### config.mk
export PLATFORM = ihp-sg13g2
export DESIGN_NAME = feature_nms_threshold
export DESIGN_NICKNAME = d
export VERILOG_FILES = /design/src/rtl/feature_pkg.sv /design/src/rtl/line_frame_counter.sv /design/src/rtl/feature_nms_threshold.sv
export SDC_FILE = /design/constraint.sdc
export NUM_CORES = 1
export LEC_CHECK = 0
export BUFFER_PORTS_ARGS = -buffer_cell sg13g2_buf_1
export CELL_PAD_IN_SITES_DETAIL_PLACEMENT = 0
export CELL_PAD_IN_SITES_GLOBAL_PLACEMENT = 1
export CORE_AREA = 18 18 159 162
export DETAILED_ROUTE_END_ITERATION = 12
export DIE_AREA = 0 0 177 180
export PLACE_DENSITY_LB_ADDON = 0.1
export REMOVE_ABC_BUFFERS = 1
export SKIP_LAST_GASP = 1
export SLEW_MARGIN = 20
export SYNTH_ARGS = -nofsm -noshare
export SYNTH_HDL_FRONTEND = slang
export SYNTH_SLANG_ARGS = --single-unit
### constraint.sdc
create_clock -name clock -period 4.3 [get_ports clock]
set_input_delay 0.645 -clock clock [delete_from_list [all_inputs] [get_ports clock]]
set_output_delay 0.645 -clock clock [all_outputs]
set_load 0.05 [all_outputs]
### src/rtl/feature_pkg.sv
// Shared pixel/sample types for the downsampled feature pipeline
// (five_by_five_window -> feature_nms_threshold -> UpsamplerWrap).
package feature_pkg;

  localparam int PIX_W     = 8;
  localparam int DEF_IMG_W = 320;
  localparam int DEF_IMG_H = 240;

  typedef logic [PIX_W-1:0] pixel_t;

  typedef struct packed {
    pixel_t data;
    logic   blank;
  } sample_t;

  localparam sample_t BLANK_SAMPLE = '{data: {PIX_W{1'b0}}, blank: 1'b1};

  // Thresholded 1x3 local maximum: strict against the left neighbour,
  // non-strict against the right one, so a plateau keeps only its first pixel.
  function automatic logic is_feature(input pixel_t c, input pixel_t l,
                                      input pixel_t r, input pixel_t thr);
    return (c >= thr) && (c > l) && (c >= r);
  endfunction

endpackage

### src/rtl/line_frame_counter.sv
// Column/row tracking for the valid-sample stream: detects line and frame ends,
// flags the threshold-capture point and latches a sticky line-length error.
module line_frame_counter
  import feature_pkg::*;
#(
  parameter int IMG_W = DEF_IMG_W,
  parameter int IMG_H = DEF_IMG_H
) (
  input  logic clock_i,
  input  logic reset_i,
  input  logic valid_i,
  input  logic blank_i,
  output logic frame_end_o,
  output logic thr_capture_o,
  output logic length_error_o
);

  localparam int COL_W = $clog2(IMG_W + 2);
  localparam int ROW_W = $clog2(IMG_H + 1);
  localparam logic [COL_W-1:0] COL_ZERO = {COL_W{1'b0}};
  localparam logic [COL_W-1:0] COL_ONE  = COL_W'(1);
  localparam logic [COL_W-1:0] COL_MAX  = {COL_W{1'b1}};
  localparam logic [COL_W-1:0] COL_FULL = COL_W'(IMG_W);
  localparam logic [ROW_W-1:0] ROW_ZERO = {ROW_W{1'b0}};
  localparam logic [ROW_W-1:0] ROW_ONE  = ROW_W'(1);
  localparam logic [ROW_W-1:0] ROW_LAST = ROW_W'(IMG_H - 1);

  logic [COL_W-1:0] col_q, col_d;
  logic [ROW_W-1:0] row_q, row_d;
  logic             err_q, err_d;
  logic             line_end_s;

  // A line ends at the first blanking sample after at least one active pixel.
  assign line_end_s     = valid_i && blank_i && (col_q != COL_ZERO);
  assign frame_end_o    = line_end_s && (row_q == ROW_LAST);
  assign thr_capture_o  = valid_i && !blank_i && (col_q == COL_ZERO) && (row_q == ROW_ZERO);
  assign length_error_o = err_q;

  // Next-state for column/row counters and the sticky length flag.
  always_comb begin
    col_d = col_q;
    row_d = row_q;
    err_d = err_q;
    if (valid_i && !blank_i) begin
      // Saturate so an overlong line can never wrap back to a legal count.
      col_d = (col_q == COL_MAX) ? col_q : col_q + COL_ONE;
    end else if (line_end_s) begin
      col_d = COL_ZERO;
      err_d = err_q | (col_q != COL_FULL);
      row_d = frame_end_o ? ROW_ZERO : row_q + ROW_ONE;
    end else begin
      col_d = col_q;
    end
  end

  // Counter state registers.
  always_ff @(posedge clock_i) begin
    if (reset_i) begin
      col_q <= COL_ZERO;
      row_q <= ROW_ZERO;
      err_q <= 1'b0;
    end else begin
      col_q <= col_d;
      row_q <= row_d;
      err_q <= err_d;
    end
  end

endmodule

### src/rtl/feature_nms_threshold.sv
// Threshold + horizontal 1x3 non-maximum suppression on the window stage's
// pixel stream, with a per-frame count of surviving features.
module feature_nms_threshold
  import feature_pkg::*;
#(
  parameter int IMG_W = DEF_IMG_W,
  parameter int IMG_H = DEF_IMG_H,
  parameter int CNT_W = 17
) (
  input  logic             clock,
  input  logic             reset,
  input  logic [PIX_W-1:0] din,
  input  logic             blanking_in,
  input  logic             validin,
  input  logic [PIX_W-1:0] thresh,
  output logic [PIX_W-1:0] dout,
  output logic             blanking_out,
  output logic             validout,
  output logic             frame_done,
  output logic [CNT_W-1:0] frame_features,
  output logic             length_error
);

  localparam pixel_t           PIX_ZERO = {PIX_W{1'b0}};
  localparam logic [CNT_W-1:0] CNT_ZERO = {CNT_W{1'b0}};

  sample_t          new_s;
  pixel_t           right_s;
  logic             feat_s;
  logic [CNT_W-1:0] cnt_inc_s;
  logic             frame_end_s;
  logic             thr_cap_s;

  sample_t          c_q, c_d;
  pixel_t           l_q, l_d;
  pixel_t           thr_q, thr_d;
  logic [CNT_W-1:0] cnt_q, cnt_d;
  pixel_t           dout_q, dout_d;
  logic             blank_q, blank_d;
  logic             valid_q;
  logic             done_q, done_d;
  logic [CNT_W-1:0] feats_q, feats_d;

  line_frame_counter #(
    .IMG_W (IMG_W),
    .IMG_H (IMG_H)
  ) u_counter (
    .clock_i        (clock),
    .reset_i        (reset),
    .valid_i        (validin),
    .blank_i        (blanking_in),
    .frame_end_o    (frame_end_s),
    .thr_capture_o  (thr_cap_s),
    .length_error_o (length_error)
  );

  // The incoming sample is the right neighbour of the held centre pixel.
  assign new_s     = '{data: din, blank: blanking_in};
  assign right_s   = blanking_in ? PIX_ZERO : din;
  assign feat_s    = !c_q.blank && is_feature(c_q.data, l_q, right_s, thr_q);
  assign cnt_inc_s = {{(CNT_W-1){1'b0}}, feat_s};

  // Delay-line shift, decision output and feature tally on each accepted sample.
  always_comb begin
    c_d     = c_q;
    l_d     = l_q;
    thr_d   = thr_q;
    cnt_d   = cnt_q;
    dout_d  = PIX_ZERO;
    blank_d = blank_q;
    done_d  = 1'b0;
    feats_d = feats_q;
    if (validin) begin
      c_d     = new_s;
      l_d     = c_q.blank ? PIX_ZERO : c_q.data;
      blank_d = c_q.blank;
      dout_d  = feat_s ? c_q.data : PIX_ZERO;
      if (thr_cap_s) begin
        thr_d = thresh;
      end else begin
        thr_d = thr_q;
      end
      if (frame_end_s) begin
        feats_d = cnt_q + cnt_inc_s;
        cnt_d   = CNT_ZERO;
        done_d  = 1'b1;
      end else begin
        cnt_d = cnt_q + cnt_inc_s;
      end
    end else begin
      dout_d = PIX_ZERO;
    end
  end

  // Pipeline and output registers.
  always_ff @(posedge clock) begin
    if (reset) begin
      c_q     <= BLANK_SAMPLE;
      l_q     <= PIX_ZERO;
      thr_q   <= PIX_ZERO;
      cnt_q   <= CNT_ZERO;
      dout_q  <= PIX_ZERO;
      blank_q <= 1'b1;
      valid_q <= 1'b0;
      done_q  <= 1'b0;
      feats_q <= CNT_ZERO;
    end else begin
      c_q     <= c_d;
      l_q     <= l_d;
      thr_q   <= thr_d;
      cnt_q   <= cnt_d;
      dout_q  <= dout_d;
      blank_q <= blank_d;
      valid_q <= validin;
      done_q  <= done_d;
      feats_q <= feats_d;
    end
  end

  assign dout           = dout_q;
  assign blanking_out   = blank_q;
  assign validout       = valid_q;
  assign frame_done     = done_q;
  assign frame_features = feats_q;

endmodule

==> run summary, run 1 <==
Crit path kind -> input pin to flop
ANT cells -> 0
Residual DRC -> 0
Lkg Pwr -> 0.5850 uW
Global-route wire length before repair -> 28170 um
Slowest CP cell -> nor4_2
CP Capture Type -> flop
CP required -> 4.47 ns
Critical path's top delay family -> simple AND/OR/NAND/NOR gates
Later-pin clock latency in the skew report -> 0.30 ns
Yosys top cell by area -> dfrbpq_1
Largest net degree at the start of global routing -> 17
Worst Skew -> 0.008807 ns
CP Launch Point -> din[1]
CP Max Fanout -> 8
Outcome -> finished with violations
Setup Fix Bufs, Post-CTS -> 0
IO Count -> 49
Core ar. -> 0.01967 sq mm
HP Class -> flop to flop
Final wirelength -> 16810 um
GP Congestion -> 0.4795
P&R area growth vs syn -> 13.82%
R2r startpoint -> c_q[8]
H-tree levels -> 4
FF-to-FF setup slack -> 2.19 ns
Mapped Area -> 0.009663 sq mm
Max Fclk -> 465.8 MHz
Routed Metal3 length -> 6920 um
Power Density -> 187.1 mW/mm^2
Clock tree sinks -> 88
Initial Util -> 49.13%
Max rail drop VDD -> 1961 uV
Avg Inst Size Synth -> 15.76 sq um
Tcrit/Tclk final -> 49.93%
RSZ-0062 raised after global routing -> false
Die Y -> 180 um
Wl on Metal2 -> 9720 um
Post-cts repair resize count -> 0
Worst EP arrival -> 2.32 ns
Vias/cell -> 5.632
GRT Total Usage -> 7.494%
RR Endpoint -> cnt_q[3]
Kind of start point of the critical path -> input pin
Post-DP HPWL -> 13270 um
Synth top cells by count -> dfrbpq_1 (88), nor2_1 (66), and2_1 (44)
Max Slew Vio Count -> 0
Final nets -> 769
Num CTS Buffers -> 17
Dominant cell by count in the synthesized netlist -> dfrbpq_1
Share of layout cells above drive strength 1 -> 3.841%
Worst path bufs/invs -> 3
Reg2Reg Depth -> 11
Synth top area cells -> dfrbpq_1 (45%), mux2_1 (5.6%), nor2_1 (5.0%)
Worst hold slack -> 0.2747 ns
Die width -> 177 um
Endpoints failing setup -> 0
DRT Pass-1 Iters -> 4
Number of cells on the critical path -> 11
WL/cell -> 22.27 um
Min Clock Period, post-route -> 2.147 ns
Clk slew on worst S/H paths -> 0.03 ns
DIE AREA -> 0.03186 sq mm
Failing checks -> fanout limit
Post-CTS Hold Buffers -> 0
Slew margin rel. -> 75.85%
PortBufs -> 48
Max-fanout violation count -> 1
Vias in the first global route -> 4401
Clk root buf -> buf_8
Hold Violations, Final -> 0
Gr ovfl total -> 0
CP cell instances -> buf_1 > nand2b_1 > a21oi_1 > o21ai_1 > a21oi_1 > nor4_2 > buf_1 > buf_1 > nand4_1 > mux2_1 > a21oi_1
Tapcells -> 0
Max_cap viols -> 0
Post-route setup TNS -> 0 ns
Cell count after synthesis -> 613
CTS tree -> built
Yosys top cell area share -> 44.61%
Bufs on Longest Clock Path -> 2
Seq cells post-synth -> 88
Total number of vias -> 4252
Row cnt -> 37
Most used DFF post-synth -> dfrbpq_1
DRT antenna net count -> 0
Seq/Total Area, Yosys -> 44.61%
Least-Margin Pin Slew -> 0.6054 ns
Metal4 WL post-DR -> 173 um
DRT iter0 DRCs -> 242
Critical Path Sink -> cnt_q[3]
Initial antenna violation count -> 0
Worst path max stage delay -> 0.31 ns
Yosys warning count -> 1
Unique masters post-synth -> 37
==> worst reg2reg max path, stage by stage, from the launching register on <==
cell and delay [ns]:
dfrbpq_1 0.20, buf_1 0.18, inv_1 0.11, nor2_1 0.10, or4_1 0.13, o21ai_1 0.09, nor4_2 0.29, buf_1 0.22
buf_1 0.19, nand4_1 0.22, mux2_1 0.18, a21oi_1 0.08
==> metal layers <==
| layer | share of wire [%] | track usage (%) | vias up |
|---|---|---|---|
| Metal5 | 0 | 0 | - |
| Metal4 | 1.0 | 0 | 0 |
| Metal2 | 58 | 19.57 | 1847 |
| Metal1 | - | - | 2361 |
| Metal3 | 41 | 11.24 | 44 |
==> worst min path at each step <==
stage | cells past startpoint | from | to | slack (ns)
detailed placement | 1 | c_q[6] | dout[5] | 0.27
floorplan | 2 | l_q[0] | l_q[0] | 0.29
global route | 1 | c_q[6] | dout[5] | 0.29
global placement | 1 | c_q[6] | dout[5] | 0.26
finish | 1 | c_q[6] | dout[5] | 0.27
CTS | 1 | c_q[6] | dout[5] | 0.28
==> registers in the layout (all words and copies together) (netlist names) <==
name / count
c_q: 9
u_counter.row_q: 8
validout: 1
dout: 8
thr_q: 8
cnt_q: 17
frame_features: 17
u_counter.col_q: 9
l_q: 8
frame_done: 1
u_counter.length_error_o: 1
blanking_out: 1
==> where the power goes <==
| group | internal, uW | switching, uW |
|---|---|---|
| clock network | 562 | 265 |
| logic | 33.9 | 67.4 |
| registers | 1120 | 8.10 |
==> cell type report <==
class / count / area (sq um)
fillers: 1142 / 8671
multi-input cells: 438 / 4454
flip-flops and latches: 88 / 4311
clock buffers: 17 / 749.3
repair buffers: 93 / 675.0
tie cells: 88 / 638.7
inverters: 23 / 127.0
clock inverters: 8 / 43.55
==> logic make-up (layout without fill, tap and decap cells) <==
kind of cell / count (synthesis) / count (layout) / share of synthesized area [%]
xor+xnor: 12 / 12 / 1.803
compound gates: 87 / 87 / 8.765
buf+inv: 86 / 141 / 9.219
other cells: 1 / 88 / 0.07511
simple gates: 309 / 309 / 29.89
mux: 30 / 30 / 5.633
flops: 88 / 88 / 44.61
==> placed cells by master, fill, tap and decap left out, drive strengths merged, types with 31 or more instances in the layout <==
| master | synthesis | final |
|---|---|---|
| and2 | 46 | 46 |
| tiehi | 1 | 88 |
| inv | 23 | 31 |
| dfrbpq | 88 | 88 |
| o21ai | 37 | 37 |
| a21oi | 33 | 33 |
| nand4 | 34 | 34 |
| nand3 | 33 | 33 |
| buf | 63 | 110 |
| nor2 | 66 | 66 |
| nand2 | 43 | 43 |
==> metrics by stage <==
step | utilization, % | instances | worst slack, ns | cell area [sq um] | power, uW
final | 55.92 | 755 | 2.153 | 11000 | 2058
after global routing | 55.92 | 755 | 1.953 | 11000 | 2125
after CTS | 55.92 | 755 | 2.154 | 11000 | 2072
after detailed placement | 51.89 | 730 | 1.842 | 10210 | 1240
after global placement | 51.89 | 730 | 1.918 | 10210 | 1237
after floorplan | - | 637 | 1.812 | 9531 | 1201
(Power assumes the default switching activity.)
==> run 2, diff against run 1 <==
--- a/config.mk
+++ b/config.mk
@@ -5,12 +5,13 @@
 export SDC_FILE = /design/constraint.sdc
 export NUM_CORES = 1
 export LEC_CHECK = 0
+export ABC_AREA = 1
 export BUFFER_PORTS_ARGS = -buffer_cell sg13g2_buf_1
 export CELL_PAD_IN_SITES_DETAIL_PLACEMENT = 0
 export CELL_PAD_IN_SITES_GLOBAL_PLACEMENT = 1
-export CORE_AREA = 18 18 159 162
+export CORE_AREA = 18 18 151 154
 export DETAILED_ROUTE_END_ITERATION = 12
-export DIE_AREA = 0 0 177 180
+export DIE_AREA = 0 0 169 172
 export PLACE_DENSITY_LB_ADDON = 0.1
 export REMOVE_ABC_BUFFERS = 1
 export SKIP_LAST_GASP = 1
==> constraint.sdc (replaced) <==
create_clock -name clock -period 2.2 [get_ports clock]
set_input_delay 0.33 -clock clock [delete_from_list [all_inputs] [get_ports clock]]
set_output_delay 0.33 -clock clock [all_outputs]
set_load 0.05 [all_outputs]
==> run summary, run 2 <==
Die width -> 169 um
Final nets -> 719
Finished Layout Cells -> 705
HP Class -> input pin to flop
Global routing Metal4 resource utilization -> 0.08035%
Outcome -> finished with violations
Sw Ratio -> 16.64%
CP required -> 2.42 ns
Slowest CP cell -> dfrbpq_2
Seq cells post-synth -> 88
Crit path kind -> flop to flop
Max_cap viols -> 0
Vias/cell -> 5.152
Power Density -> 352.0 mW/mm^2
Worst hold slack -> 0.1929 ns
Most used DFF post-synth -> dfrbpq_1
Clock tree sinks -> 88
DRT antenna net count -> 0
Worst EP arrival -> 2.40 ns
Placed insts -> 671
Tcrit/Tclk final -> 99.16%
Vias in the first global route -> 3776
Die Y -> 172 um
Gr ovfl total -> 0
Later-pin clock latency in the skew report -> 0.34 ns
Synth top cells by count -> dfrbpq_1 (88), inv_1 (73), nand2_1 (70)
Max Fclk -> 458.4 MHz
CP Capture Type -> flop
Grt Metal2 use -> 17.29%
Psw -> 561.9 uW
Bufs on Longest Clock Path -> 2
Global-route wire length before repair -> 22460 um
R2r startpoint -> l_q[5]
Yosys top cell area share -> 53.96%
Total power -> 3377 uW
Initial Util -> 45.59%
DIE AREA -> 0.02907 sq mm
Dominant cell by count in the synthesized netlist -> dfrbpq_1
CTS tree -> built
Slew margin rel. -> 84.45%
H-tree levels -> 4
CP Launch Point -> l_q[5]
RSZ-0062 raised after global routing -> true
HP Start -> thresh[3]
Mapped Area -> 0.007991 sq mm
Worst path max stage delay -> 0.19 ns
Max Slew Vio Count -> 0
Initial antenna violation count -> 0
Endpoints failing setup -> 0
GP Congestion -> 0.4551
Total number of vias -> 3632
Worst Skew -> 0.003797 ns
DRT Pass-1 Iters -> 4
Worst setup margin -> 0.01858 ns
Lkg Pwr -> 0.5196 uW
Row cnt -> 35
Yosys warning count -> 1
Avg Inst Size Synth -> 15.55 sq um
PortBufs -> 48
CP Max Fanout -> 3
Reg power frac -> 65.6%
Tapcells -> 0
GR peak layer -> Metal2
Crit path top cell by count -> nand2_2
Largest net degree at the start of global routing -> 17
Failing checks -> fanout limit
Residual DRC -> 0
ANT cells -> 0
Max rail drop VDD -> 3226 uV
Min Clock Period, post-route -> 2.181 ns
Seq/Total Area, Yosys -> 53.96%
IO Count -> 49
P&R area growth vs syn -> 20.07%
P_int -> 2814 uW
WL/cell -> 19.38 um
DRT iter0 DRCs -> 157
Kind of start point of the critical path -> flop
GRT Metal3 Usage -> 10.42%
Gate power share -> 5.4%
Cell count after synthesis -> 514
Yosys top cell by area -> dfrbpq_1
Critical path's top delay family -> simple AND/OR/NAND/NOR gates
Synth top area cells -> dfrbpq_1 (54%), nand2_1 (6.4%), nor2_1 (5.7%)
Post-CTS Hold Buffers -> 0
Clk slew on worst S/H paths -> 0.04 ns
Commonest non-fill, non-tap cell in the layout -> buf_1
Clock share of power -> 29.0%
Max-fanout violation count -> 1
Hold Violations, Final -> 0
Least-Margin Pin Slew -> 0.3900 ns
Clk root buf -> buf_4
Most frequent cells in the layout -> buf_1 (97), tiehi (88), inv_1 (79)
Post-route setup TNS -> 0 ns
Post-DP HPWL -> 10660 um
GRT Total Usage -> 6.724%
Worst path bufs/invs -> 3
Worst slack, placed -> -0.04129 ns
Final wirelength -> 13660 um
Core ar. -> 0.01753 sq mm
Unique masters post-synth -> 32
Num CTS Buffers -> 17
CP cell instances -> inv_1 > a22oi_1 > nand2_2 > nor2_2 > nand2_2 > nand2_2 > nand2_2 > nor2_2 > nand3_1 > buf_1 > nor4_2 > nand4_1 > nor3_2 > nand4_1 > buf_2 > nor3_2 > nand2_1 > xnor2_1 > nand2_1 > a21oi_2
Share of layout cells above drive strength 1 -> 9.787%
run 2: power by group through the flow:
stage	Sequential [uW]	Clock (uW)	Combinational, uW
finish	2210	979	183
global route	2220	1070	211
detailed placement	2230	0	178
CTS	2210	1010	179
global placement	2230	0	177
floorplan	2240	0	107
run 2: path summary, 6_finish.rpt:
kind	endpoint	slack, ns	cells past startpoint
hold reg to reg	u_counter.length_error_o	0.28	2
setup / recovery	cnt_q[15]	0.02	20
setup reg to reg	cnt_q[15]	0.02	20
hold / removal	thr_q[3]	0.19	3
run 2: layout make-up:
type	count	area (sq um)
multi-input combinational	323	2974
clock inverter	8	43.55
clock buffer	17	391.9
sequential	88	4331
tie	88	638.7
inverter	81	484.4
fill	1072	7933
timing repair buffer	100	731.2
run 2: repair_timing:
action                     in CTS  in global routing
setup endpoints to repair       1                 11
setup buffers                   1                  8
resized for setup               0                 18
pin swaps                       0                 17
run 2: tightest hold or removal path, delay by kind of cell:
family                 cells  cell delay [ns]
AO/OA/AOI/OAI              2             0.11
buffers and inverters      1             0.05
run 2: per-layer routing:
layer	vias to the layer above	wire, um
Metal1	2031	-
Metal5	-	0
Metal2	1559	7608
Metal3	42	5871
Metal4	0	181
run 2: logic make-up after synthesis:
group,synth area share [%]
compound gates,14.63
xor+xnor,2.725
buf+inv,8.948
flops,53.96
other cells,0.09084
simple gates,19.64
run 2: through the flow:
step | util (%) | area, sq um
6_report | 54.74 | 9595
2_1_floorplan | - | 8388
5_1_grt | 54.74 | 9595
3_3_place_gp | 51.64 | 9050
4_1_cts | 54.17 | 9495
3_5_place_dp | 51.64 | 9050
==> run 3, diff against run 2 <==
--- a/config.mk
+++ b/config.mk
@@ -9,9 +9,9 @@
 export BUFFER_PORTS_ARGS = -buffer_cell sg13g2_buf_1
 export CELL_PAD_IN_SITES_DETAIL_PLACEMENT = 0
 export CELL_PAD_IN_SITES_GLOBAL_PLACEMENT = 1
-export CORE_AREA = 18 18 151 154
+export CORE_AREA = 18 18 157 160
 export DETAILED_ROUTE_END_ITERATION = 12
-export DIE_AREA = 0 0 169 172
+export DIE_AREA = 0 0 175 178
 export PLACE_DENSITY_LB_ADDON = 0.1
 export REMOVE_ABC_BUFFERS = 1
 export SKIP_LAST_GASP = 1
==> constraint.sdc (replaced) <==
create_clock -name clock -period 1.85 [get_ports clock]
set_input_delay 0.2775 -clock clock [delete_from_list [all_inputs] [get_ports clock]]
set_output_delay 0.2775 -clock clock [all_outputs]
set_load 0.05 [all_outputs]
==> run summary, run 3 (same netlist as run 2, synthesis figures left out) <==
Worst path max stage delay -> 0.20 ns
Placed insts -> 725
P_int -> 4017 uW
Initial Util -> 41.19%
Kind of start point of the critical path -> flop
ANT cells -> 0
Post-CTS Hold Buffers -> 0
Min Clock Period, post-route -> 2.210 ns
Core ar. -> 0.01940 sq mm
FF-to-FF setup slack -> -0.36 ns
Reg power frac -> 55.0%
Reg area -> 0.004329 sq mm
Worst EP arrival -> 2.38 ns
Tcrit/Tclk final -> 119.5%
Failing checks -> fanout limit, setup timing
WL/cell -> 19.39 um
DRT antenna net count -> 0
P&R area growth vs syn -> 32.15%
Hold Path Depth -> 3
Max Slew Vio Count -> 0
Commonest non-fill, non-tap cell in the layout -> buf_1
Max Fclk -> 452.4 MHz
Max_cap viols -> 0
GP Congestion -> 0.4551
Worst Skew -> 0.01517 ns
Slowest CP cell -> dfrbpq_2
Outcome -> finished with violations
Power Density -> 454.2 mW/mm^2
Clk slew on worst S/H paths -> 0.03 ns
Least-Margin Pin Slew -> 0.2994 ns
Worst setup margin -> -0.3603 ns
Row cnt -> 37
Lkg Pwr -> 0.5910 uW
Max rail drop VDD -> 8601 uV
Most frequent cells in the layout -> buf_1 (156), tiehi (88), inv_1 (79)
Post-DP HPWL -> 11410 um
Die Y -> 178 um
Num CTS Buffers -> 17
Max-fanout violation count -> 1
Routed Metal3 length -> 6475 um
Residual DRC -> 0
Bufs on Longest Clock Path -> 2
DIE AREA -> 0.03115 sq mm
Gr ovfl total -> 0
Total number of vias -> 3932
Crit path kind -> flop to flop
Initial antenna violation count -> 0
Clk root buf -> buf_8
RSZ-0062 raised after global routing -> true
Final wirelength -> 15030 um
Largest net degree at the start of global routing -> 17
Reg2Reg Depth -> 19
PortBufs -> 48
DRT Pass-1 Iters -> 4
Area of the multi-input gates -> 0.003010 sq mm
CP Capture Type -> flop
Endpoints failing setup -> 22
Later-pin clock latency in the skew report -> 0.30 ns
Crit path top cell by count -> nand2_2
Hold Violations, Final -> 0
Post-DP Area -> 0.009458 sq mm
Util after Layout -> 54.43%
GRT Total Usage -> 6.967%
Wl on Metal2 -> 8214 um
Total power -> 4796 uW
Die width -> 175 um
Final Cell Area -> 0.01056 sq mm
Vias in the first global route -> 4112
DRT iter0 DRCs -> 130
Psw -> 778.1 uW
Clock tree sinks -> 88
Layout fillers -> 1154
Clock share of power -> 39.6%
Metal4 WL post-DR -> 338 um
CTS tree -> built
Global-route wire length before repair -> 24780 um
Share of layout cells above drive strength 1 -> 10.84%
H-tree levels -> 4
Worst slack, placed -> -0.3540 ns
Slew margin rel. -> 88.06%
Final nets -> 789
CP required -> 2.01 ns
Finished Layout Cells -> 775
CP cell instances -> inv_1 > a22oi_1 > nand2_2 > nor2_2 > nand2_2 > nand2_2 > nand2_2 > nor2_2 > nand3_1 > nor4_2 > nand4_1 > nor3_2 > nand4_1 > buf_2 > nor3_2 > buf_1 > xor2_1 > a22oi_1 > nor2_1
Top Layer Used -> Metal4
IO Count -> 49
Tapcells -> 0
Vias/cell -> 5.074
HP Class -> input pin to flop
Sw Ratio -> 16.22%
CP Max Fanout -> 3
Gate power share -> 5.4%
[run 3: cell types whose count changed in the layout (fill, tap and decap cells not counted), sizes merged]
cell | before | now
buf | 117 | 187
[run 3: area by class of cell]
class                   instances  share of cell area [%]
repair buffers                170                   12.35
inverters                      81                   4.588
flip-flops and latches         88                   41.00
tie cells                      88                   6.048
clock buffers                  17                   7.096
clock inverters                 8                  0.4124
multi-input cells             323                   28.51
[run 3: path summary, 6_finish.rpt]
kind,endpoint,startpoint
setup / recovery,cnt_q[14],l_q[4]
hold / removal,thr_q[6],thresh[6]
setup reg to reg,cnt_q[14],l_q[4]
hold reg to reg,u_counter.length_error_o,u_counter.length_error_o
[run 3: metal layers]
| layer | vias up | GRT usage [%] |
|---|---|---|
| Metal1 | 2173 | - |
| Metal2 | 1686 | 17.95 |
| Metal5 | - | 0 |
| Metal3 | 73 | 10.83 |
| Metal4 | 0 | 0 |
[run 3: timing repair]
item,in CTS,in global routing
pin swaps,3,17
resized for setup,11,22
setup buffers,77,11
endpoints found under the hold margin,0,0
setup endpoints to repair,18,46
[run 3: power by group through the flow]
stage | sequential (uW) | clock, uW | combinational [uW]
6_report | 2640 | 1900 | 259
2_1_floorplan | 2660 | 0 | 128
5_1_grt | 2640 | 2020 | 297
4_1_cts | 2640 | 1950 | 255
3_3_place_gp | 2660 | 0 | 239
3_5_place_dp | 2660 | 0 | 241
[run 3: critical path: cells and delay by family (launching register included)]
family | cells | cell delay (ns)
AOI/OAI and AO/OA | 2 | 0.19
buffers and inverters | 3 | 0.26
and+or+nand+nor | 13 | 1.30
DFF | 1 | 0.20
xor gates and xnor gates | 1 | 0.12
[run 3: stage by stage]
stage / setup TNS (ns) / hold WS, ns
2_1_floorplan: -2.085 / 0.2701
3_3_place_gp: -2.632 / 0.2768
3_5_place_dp: -3.866 / 0.2835
4_1_cts: -6.186 / 0.1561
5_1_grt: -10.14 / 0.1607
6_report: -4.800 / 0.1800
